<file path="config.mk">
export PLATFORM = ihp-sg13g2
export DESIGN_NAME = irq_ctrl_flat
export DESIGN_NICKNAME = d
export VERILOG_FILES = /design/src/rtl/irq_ctrl_pkg.sv /design/src/rtl/irq_ctrl_if.sv /design/src/rtl/irq_sync.sv /design/src/rtl/irq_ctrl.sv /design/src/flat_wrapper.sv
export SDC_FILE = /design/constraint.sdc
export NUM_CORES = 1
export LEC_CHECK = 0
export BUFFER_PORTS_ARGS = -buffer_cell sg13g2_buf_2
export CAP_MARGIN = 20
export CORE_MARGIN = 20
export CORE_UTILIZATION = 55
export CTS_CLUSTER_DIAMETER = 200
export CTS_CLUSTER_SIZE = 6
export DETAILED_ROUTE_END_ITERATION = 10
export GPL_TIMING_DRIVEN = 0
export PLACE_DENSITY = 0.82
export SETUP_SLACK_MARGIN = 0.3
export SLEW_MARGIN = 0
export SYNTH_ARGS = -nofsm -noshare
export SYNTH_HDL_FRONTEND = slang
export SYNTH_SLANG_ARGS = --single-unit
</file>
<file path="constraint.sdc">
create_clock -name clk -period 2.6 [get_ports clk]
set_input_delay 0.52 -clock clk [delete_from_list [all_inputs] [get_ports clk]]
set_output_delay 0.52 -clock clk [all_outputs]
set_load 0.1 [all_outputs]
</file>
<file path="src/rtl/irq_ctrl_pkg.sv">
// Shared definitions for the external interrupt controller: register map,
// interrupt vector width and a helper that masks off unimplemented lanes.
package irq_ctrl_pkg;

  localparam int IRQ_VEC_W = 16;

  typedef enum logic [1:0] {
    IRQ_REG_MASK   = 2'd0,
    IRQ_REG_MODE   = 2'd1,
    IRQ_REG_POL    = 2'd2,
    IRQ_REG_SWTRIG = 2'd3
  } irq_reg_e;

  // Bits at or above n are forced to zero in every 16-bit field.
  function automatic logic [IRQ_VEC_W-1:0] lane_mask(input int n);
    logic [IRQ_VEC_W-1:0] m;
    m = '0;
    for (int i = 0; i < IRQ_VEC_W; i++) begin
      if (i < n) m[i] = 1'b1;
    end
    return m;
  endfunction

endpackage

</file>
<file path="src/rtl/irq_ctrl_if.sv">
// Configuration bus and interrupt pulse vector between the control-register
// write path (master) and the interrupt controller (slave).
interface irq_ctrl_if;
  import irq_ctrl_pkg::*;

  logic                 cfg_wen;
  logic [1:0]           cfg_addr;
  logic [31:0]          cfg_wdata;
  logic [31:0]          cfg_rdata;
  logic [IRQ_VEC_W-1:0] interrupts;

  modport master (output cfg_wen, cfg_addr, cfg_wdata,
                  input  cfg_rdata, interrupts);
  modport slave  (input  cfg_wen, cfg_addr, cfg_wdata,
                  output cfg_rdata, interrupts);
endinterface

</file>
<file path="src/rtl/irq_sync.sv">
// Multi-stage flop synchronizer for the asynchronous device interrupt lines.
module irq_sync #(
  parameter int NUM_IRQ     = 16,
  parameter int SYNC_STAGES = 2
) (
  input  logic               clk,
  input  logic               rst_n,
  input  logic [NUM_IRQ-1:0] d,
  output logic [NUM_IRQ-1:0] q
);

  logic [SYNC_STAGES-1:0][NUM_IRQ-1:0] sync_q, sync_d;

  always_comb begin
    sync_d = {sync_q[SYNC_STAGES-2:0], d};
  end

  always_ff @(posedge clk or negedge rst_n) begin
    if (!rst_n) sync_q <= '0;
    else        sync_q <= sync_d;
  end

  assign q = sync_q[SYNC_STAGES-1];

endmodule

</file>
<file path="src/rtl/irq_ctrl.sv">
// External interrupt controller: synchronizes device lines, applies polarity,
// edge/level mode and mask, and drives a registered one-cycle pulse vector.
// Optional per-line pulse holdoff is enabled by defining IRQ_HOLDOFF_EN.
module irq_ctrl
  import irq_ctrl_pkg::*;
#(
  parameter int NUM_IRQ        = 16,
  parameter int SYNC_STAGES    = 2,
  parameter int HOLDOFF_CYCLES = 8
) (
  input  logic               clk,
  input  logic               rst_n,
  input  logic               clk_en,
  input  logic [NUM_IRQ-1:0] irq_in,
  irq_ctrl_if.slave          bus
);

  localparam logic [IRQ_VEC_W-1:0] LANES = lane_mask(NUM_IRQ);

  logic [NUM_IRQ-1:0]   sync_out;
  logic [IRQ_VEC_W-1:0] s, ev, hw, fire, swtrig;
  logic [IRQ_VEC_W-1:0] mask_q, mask_d, mode_q, mode_d, pol_q, pol_d;
  logic [IRQ_VEC_W-1:0] prev_q, prev_d, irq_q, irq_d;
  logic                 wr;
  logic                 unused_wdata;

  irq_sync #(.NUM_IRQ(NUM_IRQ), .SYNC_STAGES(SYNC_STAGES)) u_sync (
    .clk   (clk),
    .rst_n (rst_n),
    .d     (irq_in),
    .q     (sync_out)
  );

  assign s            = (IRQ_VEC_W'(sync_out) ^ pol_q) & LANES;
  assign unused_wdata = ^bus.cfg_wdata[31:16];

`ifdef IRQ_HOLDOFF_EN
  localparam int CW = $clog2(HOLDOFF_CYCLES + 1);
  logic [IRQ_VEC_W-1:0][CW-1:0] cnt_q, cnt_d;
  logic [IRQ_VEC_W-1:0]         def_q, def_d;
`else
  localparam int unused_holdoff = HOLDOFF_CYCLES;
`endif

  always_comb begin
    mask_d = mask_q;
    mode_d = mode_q;
    pol_d  = pol_q;
    swtrig = '0;
    wr     = bus.cfg_wen && clk_en;
    if (wr) begin
      case (irq_reg_e'(bus.cfg_addr))
        IRQ_REG_MASK:   mask_d = bus.cfg_wdata[15:0] & LANES;
        IRQ_REG_MODE:   mode_d = bus.cfg_wdata[15:0] & LANES;
        IRQ_REG_POL:    pol_d  = bus.cfg_wdata[15:0] & LANES;
        IRQ_REG_SWTRIG: swtrig = bus.cfg_wdata[15:0] & LANES;
        default:        swtrig = '0;
      endcase
    end

    // p tracks the post-polarity value, so a polarity flip looks like an edge.
    prev_d = s;
    ev     = (mode_q & s) | (~mode_q & s & ~prev_q);
    hw     = ev & mask_q;

`ifdef IRQ_HOLDOFF_EN
    cnt_d = cnt_q;
    def_d = def_q;
    fire  = '0;
    for (int i = 0; i < IRQ_VEC_W; i++) begin
      if (cnt_q[i] != '0) begin
        cnt_d[i] = cnt_q[i] - CW'(1);
        if (hw[i]) def_d[i] = 1'b1;
      end else if (hw[i] || def_q[i]) begin
        fire[i]  = 1'b1;
        cnt_d[i] = CW'(HOLDOFF_CYCLES);
        def_d[i] = 1'b0;
      end
    end
`else
    fire = hw;
`endif

    irq_d = fire | swtrig;
  end

  always_comb begin
    bus.cfg_rdata = '0;
    case (irq_reg_e'(bus.cfg_addr))
      IRQ_REG_MASK:   bus.cfg_rdata[15:0] = mask_q;
      IRQ_REG_MODE:   bus.cfg_rdata[15:0] = mode_q;
      IRQ_REG_POL:    bus.cfg_rdata[15:0] = pol_q;
      IRQ_REG_SWTRIG: bus.cfg_rdata[15:0] = s;
      default:        bus.cfg_rdata       = '0;
    endcase
  end

  always_ff @(posedge clk or negedge rst_n) begin
    if (!rst_n) begin
      mask_q <= '0;
      mode_q <= '0;
      pol_q  <= '0;
      prev_q <= '0;
      irq_q  <= '0;
`ifdef IRQ_HOLDOFF_EN
      cnt_q  <= '0;
      def_q  <= '0;
`endif
    end else begin
      mask_q <= mask_d;
      mode_q <= mode_d;
      pol_q  <= pol_d;
      prev_q <= prev_d;
      irq_q  <= irq_d;
`ifdef IRQ_HOLDOFF_EN
      cnt_q  <= cnt_d;
      def_q  <= def_d;
`endif
    end
  end

  assign bus.interrupts = irq_q;

endmodule

</file>
<file path="src/flat_wrapper.sv">
// flat-port wrapper written by rule: the top's interface ports become plain ports
module irq_ctrl_flat import irq_ctrl_pkg::*;
#(
  parameter int NUM_IRQ        = 16,
  parameter int SYNC_STAGES    = 2,
  parameter int HOLDOFF_CYCLES = 8
)
  (clk, rst_n, clk_en, irq_in, bus_cfg_wen, bus_cfg_addr, bus_cfg_wdata, bus_cfg_rdata, bus_interrupts);
  irq_ctrl_if bus_i ();
  input  logic clk;
  input  logic rst_n;
  input  logic clk_en;
  input  logic [NUM_IRQ-1:0] irq_in;
  input wire logic [$bits(bus_i.cfg_wen)-1:0] bus_cfg_wen;
  input wire logic [$bits(bus_i.cfg_addr)-1:0] bus_cfg_addr;
  input wire logic [$bits(bus_i.cfg_wdata)-1:0] bus_cfg_wdata;
  output wire logic [$bits(bus_i.cfg_rdata)-1:0] bus_cfg_rdata;
  output wire logic [$bits(bus_i.interrupts)-1:0] bus_interrupts;
  assign bus_i.cfg_wen = bus_cfg_wen;
  assign bus_i.cfg_addr = bus_cfg_addr;
  assign bus_i.cfg_wdata = bus_cfg_wdata;
  assign bus_cfg_rdata = bus_i.cfg_rdata;
  assign bus_interrupts = bus_i.interrupts;
  irq_ctrl #(.NUM_IRQ(NUM_IRQ), .SYNC_STAGES(SYNC_STAGES), .HOLDOFF_CYCLES(HOLDOFF_CYCLES)) u_core (.clk(clk), .rst_n(rst_n), .clk_en(clk_en), .irq_in(irq_in), .bus(bus_i));
endmodule
</file>
==> impl_metrics.prom, run 1 <==
# TYPE chip_impl_metric gauge
chip_impl_metric{name="worst-endpoint-arrival",unit="ns"} 1.68
chip_impl_metric{name="worstRegToRegCells",unit=""} 3
chip_impl_metric{name="post_synth.cell_area_avg",unit="µm²"} 23.3
chip_impl_metric{name="synth_top_cell_area_share",unit="%"} 64.9
chip_impl_info{name="synth_top_cells_by_area",value="dfrbpq_1, mux2_1, xor2_1"} 1
chip_impl_info{name="netlist.top_cell.by_area",value="dfrbpq_1"} 1
chip_impl_metric{name="cp_max_fo",unit=""} 8
chip_impl_metric{name="htree_num_levels",unit=""} 4
chip_impl_metric{name="number_of_max_fanout_violations_in_the_final_report",unit=""} 1
chip_impl_metric{name="power.switching_fraction",unit="%"} 24.2
chip_impl_metric{name="shortest_period_the_worst_path_allows",unit="ns"} 2.20
chip_impl_info{name="run_status",value="finished with violations"} 1
chip_impl_metric{name="post_detailed_placement_half_perimeter_wirelength",unit="µm"} 10800
chip_impl_info{name="rsz0062_at_grt",value="false"} 1
chip_impl_metric{name="tritoncts.num_buffers",unit=""} 17
chip_impl_metric{name="post_cts_sizing_count",unit=""} 10
chip_impl_metric{name="final_min_period_over_clock_period",unit="%"} 84.7
chip_impl_metric{name="die-width",unit="µm"} 164
chip_impl_metric{name="first_pass_iters",unit=""} 4
chip_impl_metric{name="cts_post_setup_buffers_inserted",unit=""} 0
chip_impl_metric{name="global_route.usage.metal3",unit="%"} 11.4
chip_impl_metric{name="routabilityCongestion",unit=""} 0.512
chip_impl_metric{name="clk_pin_slew",unit="ns"} 0.04
chip_impl_metric{name="gr-total-overflow",unit=""} 0
chip_impl_metric{name="power_share_of_the_clock_group",unit="%"} 18.5
chip_impl_metric{name="timing.fmax",unit="MHz"} 454
chip_impl_metric{name="postPlaceCellArea",unit="µm²"} 9430
chip_impl_metric{name="post_drt_wl_per_cell",unit="µm"} 29.0
chip_impl_metric{name="design.die.area",unit="µm²"} 26900
chip_impl_metric{name="drt-vias-per-instance",unit=""} 5.99
chip_impl_metric{name="holdWs",unit="ns"} 0.195
chip_impl_info{name="most_frequent_standard_cell_in_the_layout_excluding_fill_and_tap_cells",value="dfrbpq_1"} 1
chip_impl_metric{name="detailroute.via_count",unit=""} 2951
chip_impl_info{name="reg2reg_capture_point",value="u_core.bus.interrupts[14]"} 1
chip_impl_metric{name="combPwrFrac",unit="%"} 20.0
chip_impl_info{name="failed_checks",value="max-fanout violations"} 1
chip_impl_metric{name="area_growth",unit="%"} 16.8
chip_impl_info{name="global_route.peak_usage_layer",value="Metal2"} 1
chip_impl_metric{name="worst_slew_pin_slew",unit="ns"} 0.414
chip_impl_metric{name="stdcell_area",unit="µm²"} 9880
chip_impl_metric{name="setup_violations",unit=""} 0
chip_impl_metric{name="maxCapViolCount",unit=""} 0
chip_impl_metric{name="first_global_vias",unit=""} 3202
chip_impl_metric{name="antenna_found_initial",unit=""} 0
chip_impl_metric{name="first_pass_grt_wire_length",unit="µm"} 22000
chip_impl_info{name="worstSetupPathType",value="in -> out"} 1
chip_impl_metric{name="hold-path-cell-count",unit=""} 0
chip_impl_metric{name="grt_util_all_layers",unit="%"} 7.40
chip_impl_metric{name="timing.critical_path.required",unit="ns"} 2.08
chip_impl_metric{name="synth-seq-cells",unit=""} 112
chip_impl_metric{name="total_neg_setup_slack",unit="ns"} 0
chip_impl_metric{name="cts-root-to-sink-buffers",unit=""} 2
chip_impl_metric{name="timing.slew.headroom",unit="%"} 83.5
chip_impl_info{name="cp-startpoint",value="bus_cfg_addr[0]"} 1
chip_impl_metric{name="grt_start_max_net_pins",unit=""} 17
chip_impl_metric{name="static-leakage-power",unit="µW"} 0.389
chip_impl_metric{name="detail_route.drc_violations",unit=""} 0
chip_impl_metric{name="detail_route.wirelength",unit="µm"} 14300
chip_impl_info{name="clk_root_buffer_cell",value="buf_4"} 1
chip_impl_info{name="tritoncts_clock_tree",value="built"} 1
chip_impl_metric{name="fin_nets",unit=""} 549
chip_impl_metric{name="yosysWarningCount",unit=""} 1
chip_impl_metric{name="syn-cell-area",unit="µm²"} 8460
chip_impl_info{name="min_delay_src",value="u_core.u_sync.sync_d[25]"} 1
chip_impl_metric{name="power_report.internal_total",unit="µW"} 3450
chip_impl_metric{name="antennaDiodeCount",unit=""} 0
chip_impl_metric{name="die_height",unit="µm"} 164
chip_impl_info{name="min_to",value="u_core.u_sync.q[9]"} 1
chip_impl_metric{name="num_io_pins",unit=""} 102
chip_impl_metric{name="finalCoreUtilization",unit="%"} 66.0
chip_impl_metric{name="report.final.hold_viol_count",unit=""} 0
chip_impl_info{name="hold_class",value="reg -> reg"} 1
chip_impl_metric{name="ys_types",unit=""} 18
chip_impl_metric{name="ctsHoldBuffers",unit=""} 0
chip_impl_metric{name="p_sw",unit="µW"} 1100
chip_impl_metric{name="std_cell_rows",unit=""} 32
chip_impl_metric{name="post_syn_instances",unit=""} 363
chip_impl_metric{name="filler_cell_count",unit=""} 693
chip_impl_metric{name="drive_above_1_share",unit="%"} 20.7
chip_impl_metric{name="use_metal4",unit="%"} 0
chip_impl_info{name="most_frequent_cells_in_the_layout",value="dfrbpq_1, buf_2, mux2_1"} 1
chip_impl_metric{name="drt_iter0_markers",unit=""} 107
chip_impl_metric{name="sequentialPowerShare",unit="%"} 61.5
chip_impl_metric{name="grt.metal2_usage",unit="%"} 19.2
chip_impl_metric{name="setup.reg_to_reg.worst_slack",unit="ns"} 1.90
chip_impl_metric{name="tap-cell-count",unit=""} 0
chip_impl_metric{name="antenna_violating_nets_post_route",unit=""} 0
chip_impl_metric{name="core_region_area",unit="µm²"} 15000
chip_impl_metric{name="placement.io_buffers",unit=""} 67
chip_impl_metric{name="clkLatencyLatePin",unit="ns"} 0.34
chip_impl_metric{name="power.density",unit="nW/µm²"} 460
chip_impl_metric{name="slew_viol_final",unit=""} 0
chip_impl_metric{name="initial_utilization",unit="%"} 56.5
chip_impl_metric{name="worst_ir_drop_vdd",unit="mV"} 10.8
chip_impl_info{name="timing.rr.start",value="u_core.pol_q[14]"} 1
chip_impl_info{name="setup.worst_path.end_class",value="output pin"} 1
chip_impl_metric{name="synth.yosys.seq_area_share",unit="%"} 64.9
chip_impl_metric{name="skew",unit="ns"} 0.00407
chip_impl_metric{name="cts.sinks",unit=""} 112
chip_impl_info{name="timing.critical_path.from_type",value="input pin"} 1
synth_stat cells:
master    count
dfrbpq_1    112
mux2_1       64
o21ai_1      32
xor2_1       27
buf_1        24
nand2_1      22
nand3_1      21
inv_1        16
nand2b_1     16
nor2_1       10
a221oi_1      5
buf_8         5
nor3_2        3
inv_4         2
buf_2         1
nand2_2       1
nand4_1       1
tielo         1
worst max path at each step:
stage,endpoint,slack (ns),cells past startpoint
floorplan,bus_cfg_rdata[11],0.32,4
global placement,u_core.bus.interrupts[11],0.51,1
detailed placement,bus_cfg_rdata[15],0.16,9
CTS,bus_cfg_rdata[12],0.39,9
global route,bus_cfg_rdata[12],0.31,9
finish,bus_cfg_rdata[15],0.40,9
per-stage QoR:
stage	power, µW	setup WS (ns)	std cells
5_1_grt	4690	0.313	493
2_1_floorplan	3490	0.319	378
6_report	4550	0.398	493
3_3_place_gp	3680	0.511	445
4_1_cts	4570	0.387	493
3_5_place_dp	3710	0.160	476
power by group through the flow:
stage | sequential (µW) | clock, µW | combinational (µW)
global placement | 2820 | 0 | 863
floorplan | 2970 | 0 | 526
CTS | 2800 | 855 | 913
finish | 2800 | 841 | 908
global route | 2820 | 907 | 961
detailed placement | 2820 | 0 | 888
cell type report:
class | count | area (µm²) | area share, %
flip-flops and latches | 112 | 5490 | 55.5
multi-input cells | 202 | 2550 | 25.8
repair buffers | 98 | 891 | 9.01
clock buffers | 17 | 392 | 3.97
plain buffers | 30 | 334 | 3.38
tie cells | 16 | 116 | 1.17
inverters | 18 | 109 | 1.10
metal layers:
layer	part of all wire (%)	wire [µm]	vias up
Metal4	0.91	130	2
Metal5	0.070	10	-
Metal2	57	8180	1370
Metal1	-	-	1550
Metal3	42	5970	29
worst max-delay path: stages:
cell      delay, ns
buf_8          0.05
buf_2          0.13
buf_4          0.14
buf_2          0.15
buf_8          0.11
buf_1          0.16
nor2_1         0.08
a221oi_1       0.16
buf_8          0.17
logic make-up after synthesis:
kind of cell / Yosys count / synth area share, %
and+or+nand+nor: 74 / 7.55
buffers and inverters: 48 / 4.85
xor gates and xnor gates: 27 / 4.63
muxes: 64 / 13.7
other: 1 / 0.0858
AOI/OAI and AO/OA: 37 / 4.29
DFF: 112 / 64.9
registers in the layout, indices dropped and copies added, names as in the netlist:
signal / cells
u_core.prev_q: 16
u_core.mask_q: 16
u_core.bus.interrupts: 16
u_core.mode_q: 16
u_core.u_sync.sync_d: 16
u_core.pol_q: 16
u_core.u_sync.q: 16
No activity file was read; power rests on OpenSTA's default activity.
==> run 2, diff against run 1 <==
--- a/config.mk
+++ b/config.mk
@@ -5,6 +5,7 @@
 export SDC_FILE = /design/constraint.sdc
 export NUM_CORES = 1
 export LEC_CHECK = 0
+export ABC_AREA = 1
 export BUFFER_PORTS_ARGS = -buffer_cell sg13g2_buf_2
 export CAP_MARGIN = 20
 export CORE_MARGIN = 20
==> constraint.sdc (replaced) <==
create_clock -name clk -period 2.3 [get_ports clk]
set_input_delay 0.46 -clock clk [delete_from_list [all_inputs] [get_ports clk]]
set_output_delay 0.46 -clock clk [all_outputs]
set_load 0.1 [all_outputs]
==> run 2 against run 1 <==
The run still ends with max-fanout violations unresolved. Die area up 1.4%. Synthesized cell count increased by 37%. Setup slack got worse by 0.0082 ns. Highest routed layer unchanged.
==> impl_metrics.prom, run 2 <==
# TYPE chip_impl_metric gauge
chip_impl_metric{name="core_region_area",unit="µm²"} 15100
chip_impl_metric{name="syn-cell-area",unit="µm²"} 8620
chip_impl_metric{name="routabilityCongestion",unit=""} 0.520
chip_impl_info{name="clk_root_buffer_cell",value="buf_4"} 1
chip_impl_info{name="timing.rr.start",value="u_core.pol_q[12]"} 1
chip_impl_metric{name="first_global_vias",unit=""} 3734
chip_impl_info{name="timing.critical_path.from_type",value="input pin"} 1
chip_impl_metric{name="ys_types",unit=""} 16
chip_impl_info{name="yosys.cell_count.top_type",value="nand2_1"} 1
chip_impl_info{name="setup.worst_path.end_class",value="output pin"} 1
chip_impl_metric{name="combPwrFrac",unit="%"} 17.4
chip_impl_metric{name="finish.cell_count_without_fillers",unit=""} 639
chip_impl_metric{name="final_min_period_over_clock_period",unit="%"} 83.0
chip_impl_metric{name="tritoncts.num_buffers",unit=""} 17
chip_impl_metric{name="detailroute.via_count",unit=""} 3807
chip_impl_info{name="most_frequent_standard_cell_in_the_layout_excluding_fill_and_tap_cells",value="nand2_1"} 1
chip_impl_metric{name="slew_viol_final",unit=""} 0
chip_impl_metric{name="yosysWarningCount",unit=""} 1
chip_impl_metric{name="grt_util_all_layers",unit="%"} 8.90
chip_impl_metric{name="p_sw",unit="µW"} 1180
chip_impl_metric{name="synth.yosys.seq_area_share",unit="%"} 63.6
chip_impl_info{name="run_status",value="finished with violations"} 1
chip_impl_metric{name="power.density",unit="nW/µm²"} 489
chip_impl_metric{name="detail_route.drc_violations",unit=""} 0
chip_impl_metric{name="worst_ir_drop_vdd",unit="mV"} 38.5
chip_impl_metric{name="post_detailed_placement_half_perimeter_wirelength",unit="µm"} 13300
chip_impl_metric{name="first_pass_grt_wire_length",unit="µm"} 26300
chip_impl_metric{name="filler_cell_count",unit=""} 724
chip_impl_info{name="yosys-top-cells-count",value="nand2_1, dfrbpq_1, nand3_1"} 1
chip_impl_metric{name="layout.area.seq",unit="µm²"} 5490
chip_impl_metric{name="fin_nets",unit=""} 695
chip_impl_metric{name="synth-seq-cells",unit=""} 112
chip_impl_metric{name="timing.slew.headroom",unit="%"} 88.8
chip_impl_metric{name="detail_route.wirelength",unit="µm"} 17600
chip_impl_metric{name="timing.fmax",unit="MHz"} 524
chip_impl_metric{name="postPlaceCellArea",unit="µm²"} 9610
chip_impl_metric{name="antenna_violating_nets_post_route",unit=""} 0
chip_impl_metric{name="tap-cell-count",unit=""} 0
chip_impl_info{name="netlist.top_cell.by_area",value="dfrbpq_1"} 1
chip_impl_metric{name="area_growth",unit="%"} 16.6
chip_impl_metric{name="cp_max_fo",unit=""} 8
chip_impl_metric{name="cts-root-to-sink-buffers",unit=""} 2
chip_impl_metric{name="die_height",unit="µm"} 165
chip_impl_metric{name="stdcell_area",unit="µm²"} 10100
chip_impl_metric{name="multi_input_area",unit="µm²"} 2510
chip_impl_metric{name="timing.critical_path.required",unit="ns"} 1.84
chip_impl_info{name="tritoncts_clock_tree",value="built"} 1
chip_impl_metric{name="setup_violations",unit=""} 0
chip_impl_info{name="cp-startpoint",value="bus_cfg_addr[0]"} 1
chip_impl_info{name="synth_top_cells_by_area",value="dfrbpq_1, nand2_1, nand3_1"} 1
chip_impl_metric{name="static-leakage-power",unit="µW"} 0.378
chip_impl_metric{name="report.final.hold_viol_count",unit=""} 0
chip_impl_metric{name="worstRegToRegCells",unit=""} 3
chip_impl_metric{name="power_share_of_the_clock_group",unit="%"} 19.6
chip_impl_info{name="failed_checks",value="max-fanout violations"} 1
chip_impl_metric{name="gr-total-overflow",unit=""} 0
chip_impl_metric{name="placement.io_buffers",unit=""} 68
chip_impl_info{name="worstSetupPathType",value="in -> out"} 1
chip_impl_metric{name="grt_start_max_net_pins",unit=""} 17
chip_impl_metric{name="cts.sinks",unit=""} 112
chip_impl_metric{name="antennaDiodeCount",unit=""} 0
chip_impl_metric{name="shortest_period_the_worst_path_allows",unit="ns"} 1.91
chip_impl_metric{name="design.die.area",unit="µm²"} 27300
chip_impl_metric{name="num_io_pins",unit=""} 102
chip_impl_metric{name="ctsHoldBuffers",unit=""} 0
chip_impl_info{name="most_frequent_cells_in_the_layout",value="nand2_1, dfrbpq_1, buf_2"} 1
chip_impl_metric{name="post_synth.cell_area_avg",unit="µm²"} 17.3
chip_impl_metric{name="worst_slew_pin_slew",unit="ns"} 0.281
chip_impl_metric{name="number_of_max_fanout_violations_in_the_final_report",unit=""} 1
chip_impl_metric{name="drive_above_1_share",unit="%"} 16.9
chip_impl_metric{name="drt_iter0_markers",unit=""} 243
chip_impl_metric{name="drt-vias-per-instance",unit=""} 5.96
chip_impl_metric{name="antenna_found_initial",unit=""} 0
chip_impl_info{name="rsz0062_at_grt",value="false"} 1
chip_impl_metric{name="die-width",unit="µm"} 165
chip_impl_info{name="synth_top_flop_cell",value="dfrbpq_1"} 1
chip_impl_metric{name="std_cell_rows",unit=""} 32
chip_impl_info{name="critical_path.endpoint",value="bus_cfg_rdata[2]"} 1
chip_impl_metric{name="post_syn_instances",unit=""} 498
chip_impl_metric{name="holdWs",unit="ns"} 0.194
chip_impl_metric{name="initial_utilization",unit="%"} 57.1
chip_impl_metric{name="post_drt_wl_per_cell",unit="µm"} 27.5
chip_impl_metric{name="clk_pin_slew",unit="ns"} 0.04
chip_impl_metric{name="total_neg_setup_slack",unit="ns"} 0
chip_impl_metric{name="power_report.internal_total",unit="µW"} 3730
chip_impl_metric{name="maxCapViolCount",unit=""} 0
chip_impl_metric{name="worst-endpoint-arrival",unit="ns"} 1.45
chip_impl_metric{name="power.switching_fraction",unit="%"} 24.0
chip_impl_metric{name="sequentialPowerShare",unit="%"} 63.0
chip_impl_metric{name="hold-path-cell-count",unit=""} 0
chip_impl_metric{name="setup.reg_to_reg.worst_slack",unit="ns"} 1.60
chip_impl_metric{name="clkLatencyLatePin",unit="ns"} 0.34
chip_impl_metric{name="htree_num_levels",unit=""} 4
chip_impl_metric{name="power.total",unit="µW"} 4910
chip_impl_info{name="reg2reg_capture_point",value="u_core.bus.interrupts[12]"} 1
chip_impl_metric{name="skew",unit="ns"} 0.00799
chip_impl_metric{name="post-place-cells",unit=""} 618
chip_impl_info{name="hold_class",value="reg -> reg"} 1
chip_impl_metric{name="first_pass_iters",unit=""} 5
chip_impl_metric{name="synth_top_cell_area_share",unit="%"} 63.6
## run 2: cell types whose count changed after synthesis, sizes merged
cell | before | now
o21ai | 32 | 48
nor3 | 3 | 0
nand2 | 23 | 159
mux2 | 64 | 0
xor2 | 27 | 16
nand2b | 16 | 0
inv | 18 | 52
nand3 | 21 | 54
a221oi | 5 | 0
nor2b | 0 | 16
nor2 | 10 | 5
nand4 | 1 | 0
buf | 30 | 35
## run 2: worst min-delay path by stage
stage / from / endpoint / slack [ns]
after floorplan: u_core.u_sync.sync_d[16] / u_core.u_sync.q[0] / 0.18
after global placement: u_core.u_sync.sync_d[31] / u_core.u_sync.q[15] / 0.18
after detailed placement: u_core.u_sync.sync_d[26] / u_core.u_sync.q[10] / 0.18
after CTS: irq_in[5] / u_core.u_sync.sync_d[21] / 0.18
after global routing: irq_in[6] / u_core.u_sync.sync_d[22] / 0.16
final: u_core.u_sync.sync_d[17] / u_core.u_sync.q[1] / 0.19
## run 2: logic make-up (layout without fill, tap and decap cells)
group                     count (synthesis)  after routing  synth area share (%)
other                                     1             16                0.0842
DFF                                     112            112                  63.6
xor gates and xnor gates                 16             16                  2.69
and+or+nand+nor                         234            234                  21.3
AOI/OAI and AO/OA                        48             48                  5.05
buffers and inverters                    87            213                  7.18
## run 2: critical path, cell delays in order
cell	delay, ns
buf_4	0.10
nand2_1	0.05
inv_1	0.09
buf_2	0.13
buf_1	0.23
nand2_1	0.10
nand2_1	0.06
buf_2	0.22
## run 2: through the flow
stage	setup slack (ns)	util [%]
CTS	0.336	66.3
detailed placement	0.249	63.7
global placement	0.265	61.9
finish	0.390	66.6
global route	0.316	66.6
floorplan	0.516	-
## run 2: what timing repair did
item                       in CTS  in global routing
resized for setup               1                  5
setup endpoints to repair       8                 14
setup buffers                   0                  4
## run 2: metal layers
| metal | wire length (µm) | share of wire (%) | GRT usage, % |
|---|---|---|---|
| Metal2 | 9160 | 52 | 23.0 |
| Metal3 | 7520 | 43 | 13.5 |
| Metal4 | 903 | 5.1 | 0.253 |
| Metal5 | 5 | 0.028 | 0 |
## run 2: cell type report
| type | count | area share [%] |
|---|---|---|
| buffer | 35 | 3.32 |
| inverter | 52 | 2.83 |
| tie | 16 | 1.16 |
| timing repair buffer | 109 | 9.22 |
| sequential | 112 | 54.6 |
| clock buffer | 17 | 3.90 |
| multi-input combinational | 298 | 25.0 |
## run 2: power by group through the flow
stage               sequential (µW)  clock [µW]  combinational (µW)
floorplan                      3250           0                 477
global placement               3110           0                 810
detailed placement             3110           0                 844
CTS                            3090         979                 851
global route                   3110        1040                 912
finish                         3090         963                 856
